Note: the PDK is modified. The flow below ran on IHP SG13G2 with a modified .lib file, in which the cells' delays, pin capacitances and power were randomly rescaled. The results are therefore not those of the original IHP SG13G2. The other PDK files (.lef, .gds, wire RC) are unchanged.

**config.mk**
```make
export PLATFORM = ihp-sg13g2
export DESIGN_NAME = ps2_rx_flat
export DESIGN_NICKNAME = d
export VERILOG_FILES = /design/src/rtl/ps2_rx_if.sv /design/src/rtl/ps2_rx.sv /design/src/flat_wrapper.sv
export SDC_FILE = /design/constraint.sdc
export NUM_CORES = 1
export LEC_CHECK = 0
export BUFFER_PORTS_ARGS = -buffer_cell sg13g2_buf_2
export CAP_MARGIN = 30
export CORE_ASPECT_RATIO = 1.75
export CORE_UTILIZATION = 40
export DETAILED_ROUTE_END_ITERATION = 16
export HOLD_SLACK_MARGIN = 0.03
export LIB_FILES = /design/modified/sg13g2_stdcell_typ_1p20V_25C.lib
export PLACE_DENSITY = 0.65
export SLEW_MARGIN = 10
export SYNTH_ARGS = -nofsm -noshare
export SYNTH_HDL_FRONTEND = slang
export SYNTH_SLANG_ARGS = --single-unit
```
**constraint.sdc**
```tcl
create_clock -name clk -period 2.5 [get_ports clk]
set_input_delay 0.375 -clock clk [delete_from_list [all_inputs] [get_ports clk]]
set_output_delay 0.375 -clock clk [all_outputs]
set_load 0.01 [all_outputs]
```
**src/rtl/ps2_rx_if.sv**
```systemverilog
// Key-event bus of the PS/2 receiver: raw pin inputs plus decoded key outputs.
// The receiver uses the master side; the consumer/pin driver uses the slave side.
interface ps2_rx_if;
  logic       ps2_clk;
  logic       ps2_data;
  logic [7:0] key;
  logic       key_released;
  logic       extended;
  logic       done;
  logic       frame_err;

  modport master (
    input  ps2_clk, ps2_data,
    output key, key_released, extended, done, frame_err
  );

  modport slave (
    output ps2_clk, ps2_data,
    input  key, key_released, extended, done, frame_err
  );
endinterface

```
**src/rtl/ps2_rx.sv**
```systemverilog
// PS/2 keyboard receiver: synchronises the pins, frames 11-bit bytes and folds
// E0/F0 prefixes into one key event per make/break code.
module ps2_rx #(
  parameter int unsigned TIMEOUT = 50000
) (
  input  logic     clk,
  input  logic     rst,
  ps2_rx_if.master bus
);
  localparam int unsigned TW = $clog2(TIMEOUT + 1);

  typedef enum logic [1:0] {
    IDLE  = 2'd0,
    RECV  = 2'd1,
    CHECK = 2'd2
  } state_t;

  state_t        state_q, state_d;
  logic          c0_q, c1_q, c2_q, d0_q, d1_q;
  logic          c0_d, c1_d, c2_d, d0_d, d1_d;
  logic [3:0]    bitcnt_q, bitcnt_d;
  logic [7:0]    shreg_q, shreg_d;
  logic          par_q, par_d, stop_q, stop_d;
  logic          brk_pend_q, brk_pend_d, ext_pend_q, ext_pend_d;
  logic [TW-1:0] tmo_q, tmo_d;
  logic [7:0]    key_q, key_d;
  logic          key_released_q, key_released_d;
  logic          extended_q, extended_d;
  logic          done_q, done_d;
  logic          frame_err_q, frame_err_d;
  logic          fall;

  function automatic logic odd_parity_ok(input logic [7:0] b, input logic p);
    return ^{b, p};
  endfunction

  assign fall = c2_q & ~c1_q;

  // Next-state logic for synchroniser, framing FSM, prefix tracking and outputs.
  always_comb begin
    state_d        = state_q;
    c0_d           = bus.ps2_clk;
    c1_d           = c0_q;
    c2_d           = c1_q;
    d0_d           = bus.ps2_data;
    d1_d           = d0_q;
    bitcnt_d       = bitcnt_q;
    shreg_d        = shreg_q;
    par_d          = par_q;
    stop_d         = stop_q;
    brk_pend_d     = brk_pend_q;
    ext_pend_d     = ext_pend_q;
    tmo_d          = tmo_q;
    key_d          = key_q;
    key_released_d = key_released_q;
    extended_d     = extended_q;
    done_d         = 1'b0;
    frame_err_d    = 1'b0;

    case (state_q)
      IDLE: begin
        tmo_d = '0;
        if (fall && !d1_q) begin
          state_d  = RECV;
          bitcnt_d = 4'd1;
        end else begin
          bitcnt_d = 4'd0;
        end
      end
      RECV: begin
        // Timeout takes priority over a fall arriving in the same cycle.
        if (tmo_q == TW'(TIMEOUT - 1)) begin
          state_d     = IDLE;
          bitcnt_d    = 4'd0;
          tmo_d       = '0;
          frame_err_d = 1'b1;
          brk_pend_d  = 1'b0;
          ext_pend_d  = 1'b0;
        end else if (fall) begin
          tmo_d    = '0;
          bitcnt_d = bitcnt_q + 4'd1;
          if (bitcnt_q <= 4'd8) begin
            shreg_d = {d1_q, shreg_q[7:1]};
          end else if (bitcnt_q == 4'd9) begin
            par_d = d1_q;
          end else begin
            stop_d   = d1_q;
            state_d  = CHECK;
            bitcnt_d = 4'd0;
          end
        end else begin
          tmo_d = tmo_q + TW'(1);
        end
      end
      CHECK: begin
        state_d = IDLE;
        tmo_d   = '0;
        if (!odd_parity_ok(shreg_q, par_q) || !stop_q) begin
          frame_err_d = 1'b1;
          brk_pend_d  = 1'b0;
          ext_pend_d  = 1'b0;
        end else if (shreg_q == 8'hE0) begin
          ext_pend_d = 1'b1;
        end else if (shreg_q == 8'hF0) begin
          brk_pend_d = 1'b1;
        end else begin
          key_d          = shreg_q;
          key_released_d = brk_pend_q;
          extended_d     = ext_pend_q;
          done_d         = 1'b1;
          brk_pend_d     = 1'b0;
          ext_pend_d     = 1'b0;
        end
      end
      default: begin
        state_d  = IDLE;
        bitcnt_d = 4'd0;
        tmo_d    = '0;
      end
    endcase
  end

  // State and output registers; synchroniser flops reset to the idle-high bus level.
  always_ff @(posedge clk) begin
    if (rst) begin
      state_q        <= IDLE;
      c0_q           <= 1'b1;
      c1_q           <= 1'b1;
      c2_q           <= 1'b1;
      d0_q           <= 1'b1;
      d1_q           <= 1'b1;
      bitcnt_q       <= 4'd0;
      shreg_q        <= 8'h00;
      par_q          <= 1'b0;
      stop_q         <= 1'b0;
      brk_pend_q     <= 1'b0;
      ext_pend_q     <= 1'b0;
      tmo_q          <= '0;
      key_q          <= 8'h00;
      key_released_q <= 1'b0;
      extended_q     <= 1'b0;
      done_q         <= 1'b0;
      frame_err_q    <= 1'b0;
    end else begin
      state_q        <= state_d;
      c0_q           <= c0_d;
      c1_q           <= c1_d;
      c2_q           <= c2_d;
      d0_q           <= d0_d;
      d1_q           <= d1_d;
      bitcnt_q       <= bitcnt_d;
      shreg_q        <= shreg_d;
      par_q          <= par_d;
      stop_q         <= stop_d;
      brk_pend_q     <= brk_pend_d;
      ext_pend_q     <= ext_pend_d;
      tmo_q          <= tmo_d;
      key_q          <= key_d;
      key_released_q <= key_released_d;
      extended_q     <= extended_d;
      done_q         <= done_d;
      frame_err_q    <= frame_err_d;
    end
  end

  assign bus.key          = key_q;
  assign bus.key_released = key_released_q;
  assign bus.extended     = extended_q;
  assign bus.done         = done_q;
  assign bus.frame_err    = frame_err_q;
endmodule

```
**src/flat_wrapper.sv**
```systemverilog
// flat-port wrapper written by rule: the top's interface ports become plain ports
module ps2_rx_flat 
#(
  parameter int unsigned TIMEOUT = 50000
)
  (clk, rst, bus_ps2_clk, bus_ps2_data, bus_key, bus_key_released, bus_extended, bus_done, bus_frame_err);
  ps2_rx_if bus_i ();
  input  logic clk;
  input  logic rst;
  input wire logic [$bits(bus_i.ps2_clk)-1:0] bus_ps2_clk;
  input wire logic [$bits(bus_i.ps2_data)-1:0] bus_ps2_data;
  output wire logic [$bits(bus_i.key)-1:0] bus_key;
  output wire logic [$bits(bus_i.key_released)-1:0] bus_key_released;
  output wire logic [$bits(bus_i.extended)-1:0] bus_extended;
  output wire logic [$bits(bus_i.done)-1:0] bus_done;
  output wire logic [$bits(bus_i.frame_err)-1:0] bus_frame_err;
  assign bus_i.ps2_clk = bus_ps2_clk;
  assign bus_i.ps2_data = bus_ps2_data;
  assign bus_key = bus_i.key;
  assign bus_key_released = bus_i.key_released;
  assign bus_extended = bus_i.extended;
  assign bus_done = bus_i.done;
  assign bus_frame_err = bus_i.frame_err;
  ps2_rx #(.TIMEOUT(TIMEOUT)) u_core (.clk(clk), .rst(rst), .bus(bus_i));
endmodule
```
**ihp-sg13g2_excerpts/config.mk**
```make
# Excerpt of ihp-sg13g2/config.mk
# A value set with ?= is a default, which the design's own settings replace.
export DONT_USE_CELLS += \
sg13g2_lgcp_1 \
sg13g2_sighold \
sg13g2_slgcp_1 \
sg13g2_dfrbp_2
export IO_PLACER_V ?= Metal2
export IO_PLACER_H ?= Metal3
export MIN_ROUTING_LAYER    ?= Metal2
export MAX_ROUTING_LAYER    ?= Metal5
```
**ihp-sg13g2_excerpts/tech.lef**
```lef
# Excerpt of ihp-sg13g2/lef/sg13g2_tech.lef
LAYER Metal1
  TYPE ROUTING ;
  DIRECTION HORIZONTAL ;
  PITCH 0.42 ;
  WIDTH 0.16 ;
END Metal1
LAYER Metal2
  TYPE ROUTING ;
  DIRECTION VERTICAL ;
  PITCH 0.48 ;
  WIDTH 0.20 ;
END Metal2
LAYER Metal3
  TYPE ROUTING ;
  DIRECTION HORIZONTAL ;
  PITCH 0.42 ;
  WIDTH 0.20 ;
END Metal3
LAYER Metal4
  TYPE ROUTING ;
  DIRECTION VERTICAL ;
  PITCH 0.48 ;
  WIDTH 0.20 ;
END Metal4
LAYER Metal5
  TYPE ROUTING ;
  DIRECTION HORIZONTAL ;
  PITCH 0.42 ;
  WIDTH 0.20 ;
END Metal5
# Excerpt of ihp-sg13g2/lef/sg13g2_stdcell.lef
SITE CoreSite
  CLASS CORE ;
  SIZE 0.48 BY 3.78 ;
END CoreSite
```
**ihp-sg13g2_excerpts/setRC.tcl**
```tcl
# Excerpt of ihp-sg13g2/setRC.tcl
# kohm/um and pF/um, for estimates until the routed wires are extracted.
set_layer_rc -layer Metal2 -resistance 2.53519E-03 -capacitance 1.69121E-04
set_layer_rc -layer Metal3 -resistance 1.54329E-03 -capacitance 1.82832E-04
set_layer_rc -layer Metal4 -resistance 6.31424E-04 -capacitance 1.66454E-04
set_layer_rc -layer Metal5 -resistance 6.84051E-04 -capacitance 8.57431E-05
set_wire_rc -signal -resistance 2.07259E-03 -capacitance 1.73072E-04
set_wire_rc -clock -resistance 2.48603E-03 -capacitance 1.44812E-04
```
**ihp-sg13g2_excerpts/modified/cells.lib**
```liberty
/* modified .lib: these are not the original PDK's values */
/* An excerpt, not the whole library; the values are the modified ones that the flow read. It holds,
   for a selection of cell families, the type with the most total area after synthesis (run 1). It
   also covers part of the worst setup path after synthesis (run 1). Delay tables are given for some
   arcs of that path, cut to the rows and columns near its slews and loads. Of an arc's conditions,
   only those that set its delay on the path are kept. Further tables are examples, with their first
   few index points only. Everything else is left out. */
/* /design/modified/sg13g2_stdcell_typ_1p20V_25C.lib (modified) */
library (sg13g2_stdcell_typ_1p20V_25C) {
  delay_model : table_lookup;
  capacitive_load_unit (1,pf);
  leakage_power_unit : "1pW";
  time_unit : "1ns";
  voltage_unit : "1V";
  nom_voltage : 1.2;
  power_lut_template (POWER_7x7ds1) {
    variable_1 : input_transition_time;
    variable_2 : total_output_net_capacitance;
  }
  lu_table_template (TIMING_DELAY_7x7ds1) {
    variable_1 : input_net_transition;
    variable_2 : total_output_net_capacitance;
  }
  power_lut_template (passive_POWER_7x1ds1) {
    variable_1 : input_transition_time;
  }
  cell (sg13g2_a21o_1) {
    area : 12.7008;
    pin (X) {
      direction : "output";
      function : "((A1*A2)+B1)";
      timing () {
        related_pin : "B1";
        timing_sense : positive_unate;
        timing_type : combinational;
        when : "(A1 * !A2)";
        cell_rise (TIMING_DELAY_7x7ds1) {
          index_1 ("0.174, 0.3294");
          index_2 ("0.001, 0.0234, 0.039");
          values ( \
            "0.12443, 0.205139, 0.255078", \
            "0.158531, 0.244708, 0.294577" \
          );
        }
      }
    }
    pin (A1) {
      direction : "input";
      capacitance : 0.00244582;
    }
    pin (A2) {
      direction : "input";
      capacitance : 0.00252661;
    }
    pin (B1) {
      direction : "input";
      capacitance : 0.00236847;
    }
  }
  cell (sg13g2_a21oi_1) {
    area : 9.072;
    cell_leakage_power : 90.4368;
    pin (Y) {
      direction : "output";
      function : "!((A1*A2)+B1)";
    }
    pin (A1) {
      direction : "input";
      capacitance : 0.00271253;
    }
    pin (A2) {
      direction : "input";
      capacitance : 0.00274454;
    }
    pin (B1) {
      direction : "input";
      capacitance : 0.00259046;
    }
  }
  cell (sg13g2_and4_1) {
    area : 14.5152;
    cell_leakage_power : 161.024;
    pin (X) {
      direction : "output";
      function : "(A*B*C*D)";
      timing () {
        related_pin : "A";
        timing_sense : positive_unate;
        timing_type : combinational;
        cell_rise (TIMING_DELAY_7x7ds1) {
          index_1 ("0.0186, 0.0966, 0.174");
          index_2 ("0.001, 0.0234");
          values ( \
            "0.0819238, 0.141588", \
            "0.103579, 0.163737", \
            "0.121266, 0.182084" \
          );
        }
      }
    }
    pin (A) {
      direction : "input";
      capacitance : 0.00229868;
    }
    pin (B) {
      direction : "input";
      capacitance : 0.00242092;
    }
    pin (C) {
      direction : "input";
      capacitance : 0.00241645;
    }
    pin (D) {
      direction : "input";
      capacitance : 0.00242418;
    }
  }
  cell (sg13g2_buf_8) {
    area : 23.5872;
    cell_leakage_power : 727.325;
    pin (X) {
      direction : "output";
      function : "A";
      timing () {
        related_pin : "A";
        timing_sense : positive_unate;
        timing_type : combinational;
        cell_fall (TIMING_DELAY_7x7ds1) {
          index_1 ("0.0186, 0.0966");
          index_2 ("0.001, 0.1872, 0.312");
          values ( \
            "0.0731273, 0.149157, 0.19059", \
            "0.11623, 0.193663, 0.235166" \
          );
        }
      }
    }
    pin (A) {
      direction : "input";
      capacitance : 0.00985065;
    }
  }
  cell (sg13g2_dfrbpq_1) {
    area : 48.9888;
    cell_leakage_power : 306.31;
    pin (Q) {
      direction : "output";
      function : "IQ";
      timing () {
        related_pin : "CLK";
        timing_sense : non_unate;
        timing_type : rising_edge;
        cell_rise (TIMING_DELAY_7x7ds1) {
          index_1 ("0.0186, 0.0966");
          index_2 ("0.001, 0.0234");
          values ( \
            "0.123486, 0.175029", \
            "0.153168, 0.205165" \
          );
        }
      }
    }
    pin (CLK) {
      direction : "input";
      capacitance : 0.00301895;
      internal_power () {
        rise_power (passive_POWER_7x1ds1) {
          index_1 ("0.0186, 0.0966");
          values ( \
            "0.00883744, 0.0085284" \
          );
        }
      }
    }
    pin (D) {
      direction : "input";
      capacitance : 0.00154739;
    }
    pin (RESET_B) {
      direction : "input";
      capacitance : 0.00554446;
    }
    ff (IQ,IQN) {
      clear : "RESET_B'";
      clocked_on : "CLK";
      next_state : "D";
    }
  }
  cell (sg13g2_inv_1) {
    area : 5.4432;
    cell_leakage_power : 32.1316;
    pin (Y) {
      direction : "output";
      function : "!(A)";
      timing () {
        related_pin : "A";
        timing_sense : negative_unate;
        timing_type : combinational;
        cell_rise (TIMING_DELAY_7x7ds1) {
          index_1 ("0.0186, 0.0966, 0.174");
          index_2 ("0.001, 0.0234, 0.039");
          values ( \
            "0.020976, 0.0865948, 0.1307", \
            "0.0406301, 0.129927, 0.175789", \
            "0.0504485, 0.164251, 0.215462" \
          );
        }
      }
    }
    pin (A) {
      direction : "input";
      capacitance : 0.00361299;
    }
  }
  cell (sg13g2_mux2_1) {
    area : 18.144;
    cell_leakage_power : 172.437;
    pin (X) {
      direction : "output";
      function : "(!S*A0)+(S*A1)";
      timing () {
        related_pin : "A0";
        timing_sense : positive_unate;
        timing_type : combinational;
        cell_rise (TIMING_DELAY_7x7ds1) {
          index_1 ("0.0186, 0.0966");
          index_2 ("0.001, 0.0234");
          values ( \
            "0.100314, 0.189982", \
            "0.145406, 0.235497" \
          );
        }
      }
    }
    pin (A0) {
      direction : "input";
      capacitance : 0.00294738;
    }
    pin (A1) {
      direction : "input";
      capacitance : 0.00305769;
    }
    pin (S) {
      direction : "input";
      capacitance : 0.00535333;
    }
  }
  cell (sg13g2_nand2_1) {
    area : 7.2576;
    cell_leakage_power : 64.9965;
    pin (Y) {
      direction : "output";
      function : "!(A*B)";
    }
    pin (A) {
      direction : "input";
      capacitance : 0.00354969;
    }
    pin (B) {
      direction : "input";
      capacitance : 0.00366309;
    }
  }
  cell (sg13g2_nand4_1) {
    area : 10.8864;
    pin (Y) {
      direction : "output";
      function : "!(A*B*C*D)";
      timing () {
        related_pin : "D";
        timing_sense : negative_unate;
        timing_type : combinational;
        cell_fall (TIMING_DELAY_7x7ds1) {
          index_1 ("0.0186, 0.0966");
          index_2 ("0.001, 0.0234");
          values ( \
            "0.0730015, 0.229583", \
            "0.0957387, 0.255187" \
          );
        }
      }
    }
    pin (A) {
      direction : "input";
      capacitance : 0.00353137;
    }
    pin (B) {
      direction : "input";
      capacitance : 0.00370272;
    }
    pin (C) {
      direction : "input";
      capacitance : 0.00372576;
    }
    pin (D) {
      direction : "input";
      capacitance : 0.00368919;
    }
  }
  cell (sg13g2_nor2_1) {
    area : 7.2576;
    cell_leakage_power : 85.4112;
    pin (Y) {
      direction : "output";
      function : "!(A+B)";
      timing () {
        related_pin : "A";
        timing_sense : negative_unate;
        timing_type : combinational;
        cell_rise (TIMING_DELAY_7x7ds1) {
          index_1 ("0.0186, 0.0966, 0.174");
          index_2 ("0.001, 0.0234, 0.039");
          values ( \
            "0.0385921, 0.159084, 0.24168", \
            "0.0603618, 0.187717, 0.270591", \
            "0.0721906, 0.2127, 0.296632" \
          );
        }
      }
      internal_power () {
        related_pin : "B";
        rise_power (POWER_7x7ds1) {
          index_1 ("0.0186, 0.0966, 0.174");
          index_2 ("0.001, 0.0234, 0.039");
          values ( \
            "0.00234026, 0.00277798, 0.00278061", \
            "0.00225287, 0.00251261, 0.00254983", \
            "0.00241431, 0.00248944, 0.00250939" \
          );
        }
      }
    }
    pin (A) {
      direction : "input";
      capacitance : 0.00337515;
    }
    pin (B) {
      direction : "input";
      capacitance : 0.00324016;
    }
  }
  cell (sg13g2_o21ai_1) {
    area : 9.072;
    cell_leakage_power : 82.316;
    pin (Y) {
      direction : "output";
      function : "!((A1+A2)*B1)";
      timing () {
        related_pin : "A1";
        timing_sense : negative_unate;
        timing_type : combinational;
        cell_rise (TIMING_DELAY_7x7ds1) {
          index_1 ("0.0186, 0.0966, 0.174");
          index_2 ("0.001, 0.0234, 0.039");
          values ( \
            "0.0782046, 0.261644, 0.387251", \
            "0.111558, 0.299557, 0.425496", \
            "0.133244, 0.332005, 0.458405" \
          );
        }
      }
    }
    pin (A1) {
      direction : "input";
      capacitance : 0.00404586;
    }
    pin (A2) {
      direction : "input";
      capacitance : 0.00400872;
    }
    pin (B1) {
      direction : "input";
      capacitance : 0.00385156;
    }
  }
  cell (sg13g2_or2_1) {
    area : 9.072;
    cell_leakage_power : 56.2985;
    pin (X) {
      direction : "output";
      function : "(A+B)";
      timing () {
        related_pin : "A";
        timing_sense : positive_unate;
        timing_type : combinational;
        cell_rise (TIMING_DELAY_7x7ds1) {
          index_1 ("0.0186, 0.0966");
          index_2 ("0.001, 0.0234, 0.039");
          values ( \
            "0.054112, 0.117447, 0.159143", \
            "0.0897892, 0.153627, 0.195373" \
          );
        }
      }
    }
    pin (A) {
      direction : "input";
      capacitance : 0.00278969;
    }
    pin (B) {
      direction : "input";
      capacitance : 0.00259575;
    }
  }
  cell (sg13g2_tiehi) {
    area : 7.2576;
    cell_leakage_power : 55.1628;
    pin (L_HI) {
      direction : "output";
      function : "1";
    }
  }
  cell (sg13g2_xnor2_1) {
    area : 14.5152;
    cell_leakage_power : 103.227;
    pin (Y) {
      direction : "output";
      function : "!(A^B)";
      timing () {
        related_pin : "B";
        timing_sense : non_unate;
        timing_type : combinational;
        cell_rise (TIMING_DELAY_7x7ds1) {
          index_1 ("0.0186, 0.0966, 0.174");
          index_2 ("0.001, 0.0234");
          values ( \
            "0.0504398, 0.192825", \
            "0.0807198, 0.231359", \
            "0.0997102, 0.268032" \
          );
        }
      }
      internal_power () {
        related_pin : "B";
        rise_power (POWER_7x7ds1) {
          index_1 ("0.0186, 0.0966");
          index_2 ("0.001, 0.0234, 0.039");
          values ( \
            "0.00859103, 0.00855533, 0.00836042", \
            "0.00822687, 0.00839713, 0.00835575" \
          );
        }
      }
    }
    pin (A) {
      direction : "input";
      capacitance : 0.00657749;
    }
    pin (B) {
      direction : "input";
      capacitance : 0.00595332;
    }
  }
}
```
The following results are with the modified .lib, not the original.
======== Cells and area after synthesis (run 1), for the excerpt's cell types ========
cells by type
  library cell                   count  area (sq um)
  dfrbpq_1                       51     2498.4
  nor2_1                         32     232.2
  xnor2_1                        16     232.2
  mux2_1                         9      163.3
  a21oi_1                        16     145.2
  nand2_1                        20     145.2
  o21ai_1                        14     127.0
  nand4_1                        9      98.0
  a21o_1                         5      63.5
  or2_1                          7      63.5
  inv_1                          9      49.0
  buf_8                          2      47.2
  and4_1                         3      43.5
  tiehi                          1      7.3
  types not in the excerpt (18)  72     752.9
  all cells                      266    4668.3

======== Cell delays on the worst setup path before layout (run 1) ========
Ideal clock, no wire load.
start of the path
  path kind ............................... register to register
  launch clock arrival .................... 0.0000 ns
arc by arc
  library cell  arc     edges       input slew (ns)  fanout  output load (pF)  cell delay (ns)
  dfrbpq_1      CLK->Q  rise->rise  0.0000           5       0.0188            0.1572
  xnor2_1       A->Y    rise->rise  0.0674           1       0.0066            0.1172
  xnor2_1       A->Y    rise->rise  0.0970           2       0.0121            0.1601
  xnor2_1       B->Y    rise->rise  0.1453           4       0.0162            0.2023
  a21o_1        B1->X   rise->rise  0.1864           1       0.0038            0.1374
  nand4_1       D->Y    rise->fall  0.0413           1       0.0041            0.1012
  buf_4         A->X    fall->fall  0.0812           9       0.0314            0.1321
  buf_8         A->X    fall->fall  0.0467           10      0.0330            0.1018
  nand2b_1      A_N->Y  fall->fall  0.0333           1       0.0053            0.0767
  a21oi_2       A1->Y   fall->rise  0.0424           1       0.0015            0.0596
end of the path
  arrival ................................. 1.2457 ns
  required time ........................... 2.3992 ns
  setup slack ............................. 1.1536 ns

The following results are with the modified .lib, not the original.
==> summary.md, run 1 <==
| Metric | Value |
|---|---|
| Leak pwr | 360.2 nW |
| Fmax | 0.5679 GHz |
| Vias in the first global route | 1,847 |
| Logic pwr share | 0.017 |
| Worst setup SP type | flip-flop |
| Fin. Hold Viols | 0 |
| Post-route DRC | 0 |
| Synth cell count leaders | 51 x dfrbpq_1, 32 x nor2_1, 20 x nand2_1 |
| Clock Latency Late Sink | 0.22 ns |
| Post-Place Setup Slack | 0.7137 ns |
| Internal Power | 1.143 mW |
| Tapcells | 0 |
| Total wire length | 6874 um |
| Sequential Area | 2498 um^2 |
| Most common cell on crit path | xnor2_1 |
| Placed inst area | 5147 um^2 |
| Final setup margin | 0.7391 ns |
| Max-cap violations | 0 |
| RePlAce Congestion | 0.4611 |
| # port buffers | 15 |
| Slew Viols, Final | 0 |
| CP endpoint kind | flip-flop |
| RSZ-0062 raised after global routing | no |
| CP cell instances | xnor2_1, xnor2_1, xnor2_1, a21o_1, nand4_1, buf_1, nand2b_1, a21oi_1 |
| I/O pins | 16 |
| Mapped cell area | 4668 um^2 |
| Worst path max stage delay | 0.30 ns |
| Detailed Route Iter0 Violations | 137 |
| Run status | complete, no violations |
| Sequential Power Share | 0.638 |
| CTS tree | built |
| Setup TNS | 0 ns |
| CP Buf/Inv Count | 1 |
| Area growth from synthesis to layout | 15.78% |
| Final instance area | 5405 um^2 |
| Post-synth top area share | 0.5352 |
| Multi-input logic area | 1999 um^2 |
| Total GRT Usage | 0.05024 |
| Synth Register Bits | 51 |
| Crit path required time | 2.61 ns |
| Switch share | 0.1701 |
| Width of the die | 116.7 um |
| Switch Pwr | 0.2344 mW |
| Relative slew slack | 0.8696 |
| ANT cells | 0 |
| Number of distinct library cells after synthesis | 32 |
| First-pass GRT wire length | 11,510 um |
| Count of standard-cell rows | 37 |
| Area contributors post-synth | dfrbpq_1 54%, nor2_1 5.0%, xnor2_1 5.0% |
| Pwr per Cell Area | 255.0 nW/um^2 |
| DP HPWL | 5364 um |
| Mean routed wirelength per cell | 19.75 um |
| Pin count of the biggest net entering global routing | 9 |
| # Post-CTS Setup Buffers | 0 |
| Syn Inst Count | 266 |
| Post-route ant nets | 0 |
| Metal4 routed WL | 89 um |
| Minimum clock period | 1.761 ns |
| Critical path's top delay family | XOR/XNOR gates |
| Crit-path max FO | 8 |
| TritonCTS buffer count | 9 |
| Die area | 20,760 um^2 |
| Dominant synthesized flop cell | dfrbpq_1 |
| Overflow after GRT | 0 |
| # fillers | 677 |
| Layout cell share with drive strength beyond 1 | 0.09195 |
| Final setup viols | 0 |
| Slew at the pin with the worst max-slew slack | 0.3270 ns |
| Max-fanout violation count | 0 |
| DR vias | 1,879 |
| Metal3 Wirelength | 2262 um |
| Sequential cell area fraction in the yosys report | 0.5352 |
| # clock sinks | 51 |
| Leading area contributor after synthesis | dfrbpq_1 |
| Core area | 11,350 um^2 |
| Clock power share | 0.344 |
| Most common cell in the netlist | dfrbpq_1 |
| Worst VDD drop | 2.857 mV |
| Clock transition at path regs | 0.04 ns |
| Clock root buffer | buf_8 |
| Chip Height | 177.9 um |
| Starting Density | 0.4115 |
| DRT Metal2 WL | 4522 um |
| Vias per cell | 5.399 |
| Setup CP Type | reg -> reg |
| Initial antenna violation count | 0 |
| Hold slack | 0.2322 ns |
| Worst Skew | 0.004942 ns |
| Crit path DAT | 1.88 ns |
| 1st-pass router iterations | 4 |
| Clock H-tree levels | 3 |
| Synth Warn # | 1 |
| Critical path's slowest cell | nand4_1 |
| Fin crit share | 0.7043 |
| Hold Crit Class | reg -> reg |
| Cts hold-fix bufs | 0 |
| PostCTS Resize Cnt | 0 |
| Bufs on Longest Clock Path | 2 |
| Final #Nets | 349 |
| Avg Inst Size Synth | 17.55 um^2 |
path summary, 6_finish.rpt:
check                           cells after the start                            from                             end  slack [ns]
worst max-delay path                                8  u_core.shreg_q[4]$_SDFFE_PP0P_  u_core.bus.key[3]$_SDFFE_PP0P_        0.74
worst min register to register                      1          u_core.d0_q$_SDFF_PP1_          u_core.d1_q$_SDFF_PP1_        0.23
worst min-delay path                                1          u_core.d0_q$_SDFF_PP1_          u_core.d1_q$_SDFF_PP1_        0.23
worst max register to register                      8  u_core.shreg_q[4]$_SDFFE_PP0P_  u_core.bus.key[3]$_SDFFE_PP0P_        0.74
layout by cell type, fill, tap and decap left out:
cell type,n
dfrbpq_1,51
nor2_1,32
and3_1,1
tiehi,51
nor3_1,8
nand2_1,20
nor2b_2,1
nand3b_1,1
nand3_1,6
a22oi_1,3
o21ai_1,14
buf_1,13
inv_1,9
or3_1,1
or2_1,7
a221oi_1,1
nor4_2,1
xnor2_1,16
xor2_1,10
buf_2,20
mux2_1,9
a21oi_1,16
a21oi_2,1
nor2b_1,12
buf_8,9
a21o_1,5
and2_1,3
and4_1,3
nand4_1,9
nand2b_1,11
nor4_1,4
metal layers:
layer   share of wire  vias up  GRT usage
Metal1              -     1055          -
Metal2           0.66      799     0.1589
Metal3           0.33       25    0.05721
Metal4          0.013        0          0
Metal5              0        -          0
kinds of logic after synthesis:
kind of cell / count (synthesis) / share of synthesized area
compound gates: 40 / 0.08509
xor+xnor: 26 / 0.08084
buf+inv: 19 / 0.03498
flops: 51 / 0.5352
mux: 9 / 0.03498
other cells: 1 / 0.001555
simple gates: 120 / 0.2274
power groups by stage:
stage	clock network (mW)	registers (mW)	logic [mW]
floorplan	0	0.889	0.0177
global placement	0	0.890	0.0227
detailed placement	0	0.890	0.0227
CTS	0.492	0.879	0.0228
global route	0.518	0.879	0.0277
finish	0.475	0.880	0.0237
sequential cells by signal, summed over array words and instances, names as in the netlist:
| register | cells |
|---|---|
| u_core.tmo_q | 16 |
| u_core.d1_q | 1 |
| u_core.c0_q | 1 |
| u_core.bus.extended | 1 |
| u_core.bus.done | 1 |
| u_core.shreg_q | 8 |
| u_core.bus.key | 8 |
| u_core.stop_q | 1 |
| u_core.par_q | 1 |
| u_core.c1_q | 1 |
| u_core.c2_q | 1 |
| u_core.d0_q | 1 |
| u_core.ext_pend_q | 1 |
| u_core.bitcnt_q | 4 |
| u_core.bus.frame_err | 1 |
| u_core.bus.key_released | 1 |
| u_core.state_q | 2 |
| u_core.brk_pend_q | 1 |
layout make-up:
| class | count | share of cell area |
|---|---|---|
| Sequential cell | 51 | 0.4622 |
| Multi-Input combinational cell | 195 | 0.3699 |
| Tie cell | 51 | 0.06848 |
| Clock buffer | 14 | 0.04767 |
| Timing Repair Buffer | 28 | 0.04263 |
| Inverter | 9 | 0.009063 |
through the flow:
| step | power (mW) | cells | util |
|---|---|---|---|
| after floorplan | 0.9072 | 316 | - |
| after global placement | 0.9126 | 334 | 0.4537 |
| after detailed placement | 0.9127 | 334 | 0.4537 |
| after CTS | 1.394 | 348 | 0.4764 |
| after global routing | 1.425 | 348 | 0.4764 |
| final | 1.378 | 348 | 0.4764 |
Power figures use the tool's default switching activity.
==> inputs of run 2 (changes only) <==
==> constraint.sdc (replaced) <==
create_clock -name clk -period 1.75 [get_ports clk]
set_input_delay 0.2625 -clock clk [delete_from_list [all_inputs] [get_ports clk]]
set_output_delay 0.2625 -clock clk [all_outputs]
set_load 0.01 [all_outputs]
The following results are with the modified .lib, not the original.
==> run 2 against run 1 <==
Net effect:
- utilization rose by 0.32 points
- clock power is 41% higher
- global-route usage fell by 0.16 points
- highest routed layer unchanged
- flip-flop and latch count is the same
- cell count increased by 0.86%
- clock skew is 0.0035 ns lower
- fmax rose by 12%
- sequential power increased by 43%
==> summary.md, run 2 (same netlist as run 1, synthesis figures left out) <==
| Metric | Value |
|---|---|
| Run status | complete, no violations |
| I/O pins | 16 (unchanged) |
| Die area | 20,760 um^2 (unchanged) |
| Leak pwr | 358.0 nW (-0.60%) |
| Worst path max stage delay | 0.24 ns (-0.06 ns) |
| Most frequent cells in the layout | 51 x dfrbpq_1, 51 x tiehi, 32 x nor2_1 |
| Final setup margin | 0.1774 ns (-0.5618 ns) |
| GRT Max-Usage Layer | Metal2 |
| Clock transition at path regs | 0.04 ns (about the same) |
| Final setup viols | 0 (unchanged) |
| Hold depth | 2 (+1) |
| Post-route ant nets | 0 (unchanged) |
| Count of standard-cell rows | 37 (unchanged) |
| # port buffers | 15 (unchanged) |
| Max-cap violations | 0 (unchanged) |
| Crit-path max FO | 8 (unchanged) |
| Worst setup SP type | flip-flop |
| Area growth from synthesis to layout | 16.56% |
| Clock root buffer | buf_8 |
| Layout cell share with drive strength beyond 1 | 0.09687 (+0.004912) |
| Fin crit share | 0.8986 (+0.1943) |
| DR vias | 1,902 (+1.2%) |
| Switch share | 0.1672 (-0.002836) |
| Fmax | 0.6359 GHz (+12%) |
| ANT cells | 0 (unchanged) |
| Pwr per Cell Area | 360.6 nW/um^2 (+41%) |
| Worst VDD drop | 11.72 mV (+310%) |
| Total GRT Usage | 0.04860 (-0.001635) |
| Width of the die | 116.7 um (unchanged) |
| Crit path DAT | 1.70 ns (-0.18 ns) |
| Slew at the pin with the worst max-slew slack | 0.3085 ns (-0.01851 ns) |
| Chip Height | 177.9 um (unchanged) |
| Setup TNS | 0 ns (unchanged) |
| Max-fanout violation count | 0 (unchanged) |
| Worst Skew | 0.001436 ns (-0.003506 ns) |
| Sequential Power Share | 0.640 (+0.002) |
| Clock Latency Late Sink | 0.21 ns (about the same) |
| Bufs on Longest Clock Path | 2 (unchanged) |
| Switch Pwr | 0.3282 mW (+40%) |
| Slew Viols, Final | 0 (unchanged) |
| CP cell instances | and4_1, nand4_1, o21ai_1, or2_1, a21o_1, buf_4, mux2_1, nor2b_1 |
| Max FFs per register | 16 (unchanged) |
| GR Util Metal4 | 0.0009374 (+0.0009374) |
| Clock H-tree levels | 3 (unchanged) |
| Logic pwr share | 0.018 (about the same) |
| Overflow after GRT | 0 (unchanged) |
| Global routing usage on Metal2 | 0.1448 (-0.01406) |
| Reg2Reg Depth | 8 (unchanged) |
| Hold Crit Class | in -> reg |
| Clock power share | 0.342 (-0.002) |
| 1st-pass router iterations | 4 (unchanged) |
| Detailed Route Iter0 Violations | 60 (-56%) |
| Relative slew slack | 0.8770 (+0.007382) |
| Core area | 11,350 um^2 (unchanged) |
| RePlAce Congestion | 0.4561 (-1.1%) |
| Tapcells | 0 (unchanged) |
| CP endpoint kind | flip-flop |
| # clock sinks | 51 (unchanged) |
| Fin. Hold Viols | 0 (unchanged) |
| Metal3 Track Usage GR | 0.06113 (+0.003916) |
| Minimum clock period | 1.573 ns (-0.1882 ns) |
| Pin count of the biggest net entering global routing | 9 (unchanged) |
| Initial antenna violation count | 0 (unchanged) |
| Final Util | 0.4796 (+0.003199) |
| First-pass GRT wire length | 11,130 um (-3.3%) |
| Post-Place Setup Slack | 0.1222 ns (-0.5915 ns) |
| # fillers | 672 (-0.74%) |
| Vias in the first global route | 1,869 (+1.2%) |
| Vias per cell | 5.419 (+0.36%) |
| Final #Nets | 352 (+0.86%) |
| Top reg by flops | u_core.tmo_q |
| Total wire length | 6668 um (-3.0%) |
| Post-route DRC | 0 (unchanged) |
| Setup CP Type | reg -> reg |
| Cts hold-fix bufs | 0 (unchanged) |
| Internal Power | 1.634 mW (+43%) |
| CTS tree | built |
| RSZ-0062 raised after global routing | no |
| TritonCTS buffer count | 9 (unchanged) |
| DP HPWL | 5244 um (-2.2%) |
| Hold slack | 0.2090 ns (-0.02317 ns) |
| Starting Density | 0.4115 (unchanged) |
| Mean routed wirelength per cell | 19.00 um (-3.8%) |
| Crit path required time | 1.87 ns (-0.74 ns) |
| Critical path's slowest cell | mux2_1 |
run 2: changes by cell type in the layout (fill, tap and decap cells not counted):
cell and delta:
buf_4 +2, buf_1 +1
run 2: what timing repair did:
action,4_1_cts,5_1_grt
setup buffers,0,0
resized for setup,0,1
endpoints found under the setup margin,0,2
run 2: power groups by stage:
stage          Combinational [mW]  Clock (mW)  Sequential [mW]
5_1_grt                    0.0404       0.734             1.26
6_report                   0.0344       0.671             1.26
3_3_place_gp               0.0329           0             1.27
4_1_cts                    0.0333       0.695             1.26
2_1_floorplan              0.0253           0             1.27
3_5_place_dp               0.0332           0             1.27
run 2: final timing paths:
kind                              startpoint                        endpoint  slack (ns)
hold / removal                   bus_ps2_clk          u_core.c0_q$_SDFF_PP1_        0.21
hold reg to reg       u_core.c0_q$_SDFF_PP1_          u_core.c1_q$_SDFF_PP1_        0.23
setup reg to reg  u_core.tmo_q[0]$_SDFF_PP0_  u_core.shreg_q[4]$_SDFFE_PP0P_        0.18
setup / recovery  u_core.tmo_q[0]$_SDFF_PP0_  u_core.shreg_q[4]$_SDFFE_PP0P_        0.18
run 2: cell type report:
class / instances / area (um^2) / area share
Clock buffer: 14 / 257.6 / 0.04735
Timing Repair Buffer: 31 / 266.7 / 0.04902
Inverter: 9 / 48.99 / 0.009003
Multi-Input combinational cell: 195 / 1999 / 0.3675
Sequential cell: 51 / 2498 / 0.4592
Tie cell: 51 / 370.1 / 0.06802
run 2: worst max-delay path: cells and delay by family, from the launching register on:
| kind | cells | cell delay [ns] |
|---|---|---|
| flops | 1 | 0.19 |
| mux | 1 | 0.24 |
| simple gates | 4 | 0.53 |
| compound gates | 2 | 0.35 |
| buf+inv | 1 | 0.17 |
run 2: through the flow:
| stage | area [um^2] | power, mW | instances |
|---|---|---|---|
| final | 5441 | 1.962 | 351 |
| after global placement | 5178 | 1.304 | 337 |
| after CTS | 5436 | 1.984 | 351 |
| after floorplan | 5031 | 1.296 | 316 |
| after detailed placement | 5178 | 1.304 | 337 |
| after global routing | 5441 | 2.030 | 351 |
run 2: routing by layer:
layer | wire [um] | part of all wire | up-vias
Metal5 | 0 | 0 | -
Metal1 | - | - | 1063
Metal3 | 2382 | 0.36 | 34
Metal4 | 259 | 0.039 | 0
Metal2 | 4027 | 0.60 | 805
==> inputs of run 3 (changes only) <==
--- a/config.mk
+++ b/config.mk
@@ -5,6 +5,7 @@
 export SDC_FILE = /design/constraint.sdc
 export NUM_CORES = 1
 export LEC_CHECK = 0
+export ABC_AREA = 1
 export BUFFER_PORTS_ARGS = -buffer_cell sg13g2_buf_2
 export CAP_MARGIN = 30
 export CORE_ASPECT_RATIO = 1.75
The following results are with the modified .lib, not the original.
==> run 3 against run 2 <==
Net effect:
- fmax is 5.7% higher
- critical endpoint is now u_core.bus.extended$_SDFFE_PP0P_
- synthesized cell count is 11% higher
- sequential share of layout area is 2.2 points higher
- largest power group unchanged
- clock power is 30% lower
- global-route usage is 0.33 points higher
- non-clock buffer count is 6 lower
==> summary.md, run 3 <==
| Metric | Value |
|---|---|
| Metal4 routed WL | 219 um (-15%) |
| Post-route ant nets | 0 (unchanged) |
| Critical path's top delay family | simple AND/OR/NAND/NOR gates |
| Layout cell share with drive strength beyond 1 | 0.1008 (+0.003930) |
| Leak pwr | 337.6 nW (-5.7%) |
| Bufs on Longest Clock Path | 2 (unchanged) |
| Final instance area | 5191 um^2 (-4.6%) |
| Hold slack | 0.1247 ns (-0.08429 ns) |
| Placed inst area | 5015 um^2 (-3.2%) |
| Clock root buffer | buf_4 |
| Worst Skew | 0.008207 ns (+0.006771 ns) |
| Sequential cell area fraction in the yosys report | 0.5548 (+0.01961) |
| Number of distinct library cells after synthesis | 25 (-22%) |
| Top reg by flops | u_core.tmo_q |
| Hold Crit Class | in -> reg |
| Critical path's slowest cell | buf_1 |
| CTS tree | built |
| Vias in the first global route | 1,887 (+0.96%) |
| Fin crit share | 0.8500 (-0.04866) |
| ANT cells | 0 (unchanged) |
| Area contributors post-synth | dfrbpq_1 55%, nor2_1 9.3%, nand2_1 6.8% |
| Setup TNS | 0 ns (unchanged) |
| RSZ-0062 raised after global routing | no |
| Max FFs per register | 16 (unchanged) |
| Clock transition at path regs | 0.06 ns (+0.02 ns) |
| Detailed Route Iter0 Violations | 129 (+110%) |
| Fmax | 0.6723 GHz (+5.7%) |
| # fillers | 673 (+0.15%) |
| GRT Max-Usage Layer | Metal2 |
| Minimum clock period | 1.487 ns (-0.08516 ns) |
| Max-cap violations | 0 (unchanged) |
| Slew at the pin with the worst max-slew slack | 0.2619 ns (-0.04662 ns) |
| Core area | 10,840 um^2 (-4.4%) |
| Fin. Hold Viols | 0 (unchanged) |
| Synth Warn # | 1 (unchanged) |
| First-pass GRT wire length | 11,660 um (+4.8%) |
| Internal Power | 1.466 mW (-10%) |
| Initial antenna violation count | 0 (unchanged) |
| Setup CP Type | reg -> reg |
| Clock Latency Late Sink | 0.29 ns (+0.08 ns) |
| RR Endpoint | u_core.bus.extended$_SDFFE_PP0P_ |
| Crit path from | u_core.shreg_q[1]$_SDFFE_PP0P_ |
| Worst VDD drop | 3.917 mV (-67%) |
| Avg Inst Size Synth | 15.21 um^2 (-13%) |
| Switch share | 0.1677 (+0.0004525) |
| Metal3 Track Usage GR | 0.06119 (+0.00006555) |
| Width of the die | 115.2 um (-1.2%) |
| Run status | complete, no violations |
| I/O pins | 16 (unchanged) |
| CP cell instances | inv_1, nor2_1, nor2_1, nand2_1, nand2_1, nand2b_1, nand2_1, nand2b_1, nand2_1, nand2_1, nor2_1, buf_1, nand3_1, and3_1 |
| Max-fanout violation count | 0 (unchanged) |
| 1st-pass router iterations | 4 (unchanged) |
| # port buffers | 15 (unchanged) |
| Metal3 Wirelength | 2336 um (-1.9%) |
| Count of standard-cell rows | 36 (-2.7%) |
| Dominant synthesized flop cell | dfrbpq_1 |
| Synth cell count leaders | 58 x nor2_1, 51 x dfrbpq_1, 42 x nand2_1 |
| CP Buf/Inv Count | 2 (+1) |
| Reg2Reg Depth | 14 (+6) |
| Most common cell on crit path | nand2_1 |
| Most frequent cells in the layout | 58 x nor2_1, 51 x dfrbpq_1, 51 x tiehi |
| Most common cell after layout, fill and taps aside | nor2_1 |
| # Post-CTS Setup Buffers | 0 (unchanged) |
| Mean routed wirelength per cell | 18.69 um (-1.6%) |
| Post-synth top area share | 0.5548 (+0.01961) |
| RePlAce Congestion | 0.4674 (+2.5%) |
| Worst Hold Endpoint | u_core.d0_q$_SDFF_PP1_ |
| Die area | 20,200 um^2 (-2.7%) |
| Min-Delay Startpoint | bus_ps2_data |
| Hold depth | 2 (unchanged) |
| Final setup viols | 0 (unchanged) |
| Pin count of the biggest net entering global routing | 9 (unchanged) |
| Leading area contributor after synthesis | dfrbpq_1 |
| Tapcells | 0 (unchanged) |
| Worst setup SP type | flip-flop |
| PostCTS Resize Cnt | 0 (unchanged) |
| Clock H-tree levels | 3 (unchanged) |
| DR vias | 1,969 (+3.5%) |
| Vias per cell | 5.223 (-3.6%) |
| Total wire length | 7048 um (+5.7%) |
| # clock sinks | 51 (unchanged) |
| Post-route DRC | 0 (unchanged) |
| Syn Inst Count | 296 (+11%) |
| Starting Density | 0.4153 (+0.003846) |
| Crit path DAT | 1.69 ns (about the same) |
| Final #Nets | 378 (+7.4%) |
| CP endpoint kind | flip-flop |
| Switch Pwr | 0.2954 mW (-10%) |
| Overflow after GRT | 0 (unchanged) |
| Cts hold-fix bufs | 0 (unchanged) |
| Relative slew slack | 0.8955 (+0.01859) |
| Logic pwr share | 0.021 (+0.003) |
| TritonCTS buffer count | 9 (unchanged) |
| GR Util Metal4 | 0 (-0.0009374) |
| Crit-path max FO | 7 (-1) |
| Area growth from synthesis to layout | 15.27% |
| DP HPWL | 5646 um (+7.7%) |
| DRT Metal2 WL | 4492 um (+12%) |
| Clock power share | 0.269 (-0.073) |
| Synth Register Bits | 51 (unchanged) |
| Most common cell in the netlist | nor2_1 |
| Mapped cell area | 4503 um^2 (-3.5%) |
| Global routing usage on Metal2 | 0.1608 (+0.01598) |
| Chip Height | 175.4 um (-1.4%) |
| Reg2Reg Launch Point | u_core.shreg_q[1]$_SDFFE_PP0P_ |
| Pwr per Cell Area | 339.4 nW/um^2 (-5.9%) |
| Sequential Power Share | 0.710 (+0.070) |
| Crit path required time | 1.95 ns (+0.08 ns) |
| Slew Viols, Final | 0 (unchanged) |
| Total GRT Usage | 0.05191 (+0.003306) |
| FF-to-FF setup slack | 0.26 ns (+0.09 ns) |
| Worst path max stage delay | 0.23 ns (about the same) |
run 3: final cells by class:
| class | count | area (um^2) | share of cell area |
|---|---|---|---|
| inverters | 35 | 192.3 | 0.03705 |
| flip-flops and latches | 51 | 2498 | 0.4813 |
| clock buffers | 14 | 176.0 | 0.03390 |
| repair buffers | 25 | 210.5 | 0.04055 |
| multi-input cells | 201 | 1744 | 0.3359 |
| tie cells | 51 | 370.1 | 0.07130 |
run 3: cells by family after synthesis:
kind of cell / count (synthesis) / synth area share
AO/OA/AOI/OAI: 15 / 0.03022
XOR/XNOR: 5 / 0.01612
buffers and inverters: 43 / 0.05641
flip-flops: 51 / 0.5548
other: 1 / 0.001612
AND/OR/NAND/NOR: 181 / 0.3409
run 3: power by group through the flow:
stage / Sequential (mW) / Combinational (mW) / Clock, mW
2_1_floorplan: 1.27 / 0.0280 / 0
3_3_place_gp: 1.27 / 0.0351 / 0
3_5_place_dp: 1.27 / 0.0354 / 0
4_1_cts: 1.25 / 0.0355 / 0.491
5_1_grt: 1.25 / 0.0432 / 0.535
6_report: 1.25 / 0.0370 / 0.473
run 3: per-stage QoR:
stage / util / total power, mW / setup slack (ns) / std cells
finish: 0.4787 / 1.762 / 0.2625 / 377
global route: 0.4787 / 1.826 / 0.1235 / 377
CTS: 0.4787 / 1.777 / 0.2738 / 377
detailed placement: 0.4625 / 1.308 / 0.2935 / 363
global placement: 0.4625 / 1.308 / 0.3418 / 363
floorplan: - / 1.300 / 0.5741 / 346
run 3: how the worst max path moves through the flow:
| stage | to | depth (start not counted) | slack (ns) |
|---|---|---|---|
| after CTS | u_core.bus.extended$_SDFFE_PP0P_ | 14 | 0.27 |
| after floorplan | u_core.tmo_q[15]$_SDFF_PP0_ | 9 | 0.57 |
| final | u_core.bus.extended$_SDFFE_PP0P_ | 14 | 0.26 |
| after global routing | u_core.bus.extended$_SDFFE_PP0P_ | 14 | 0.12 |
| after detailed placement | u_core.bus.extended$_SDFFE_PP0P_ | 14 | 0.29 |
| after global placement | u_core.bus.extended$_SDFFE_PP0P_ | 13 | 0.34 |
run 3: per-layer routing:
metal	up-vias	part of all wire
Metal4	0	0.031
Metal3	49	0.33
Metal5	-	0
Metal1	1086	-
Metal2	834	0.64
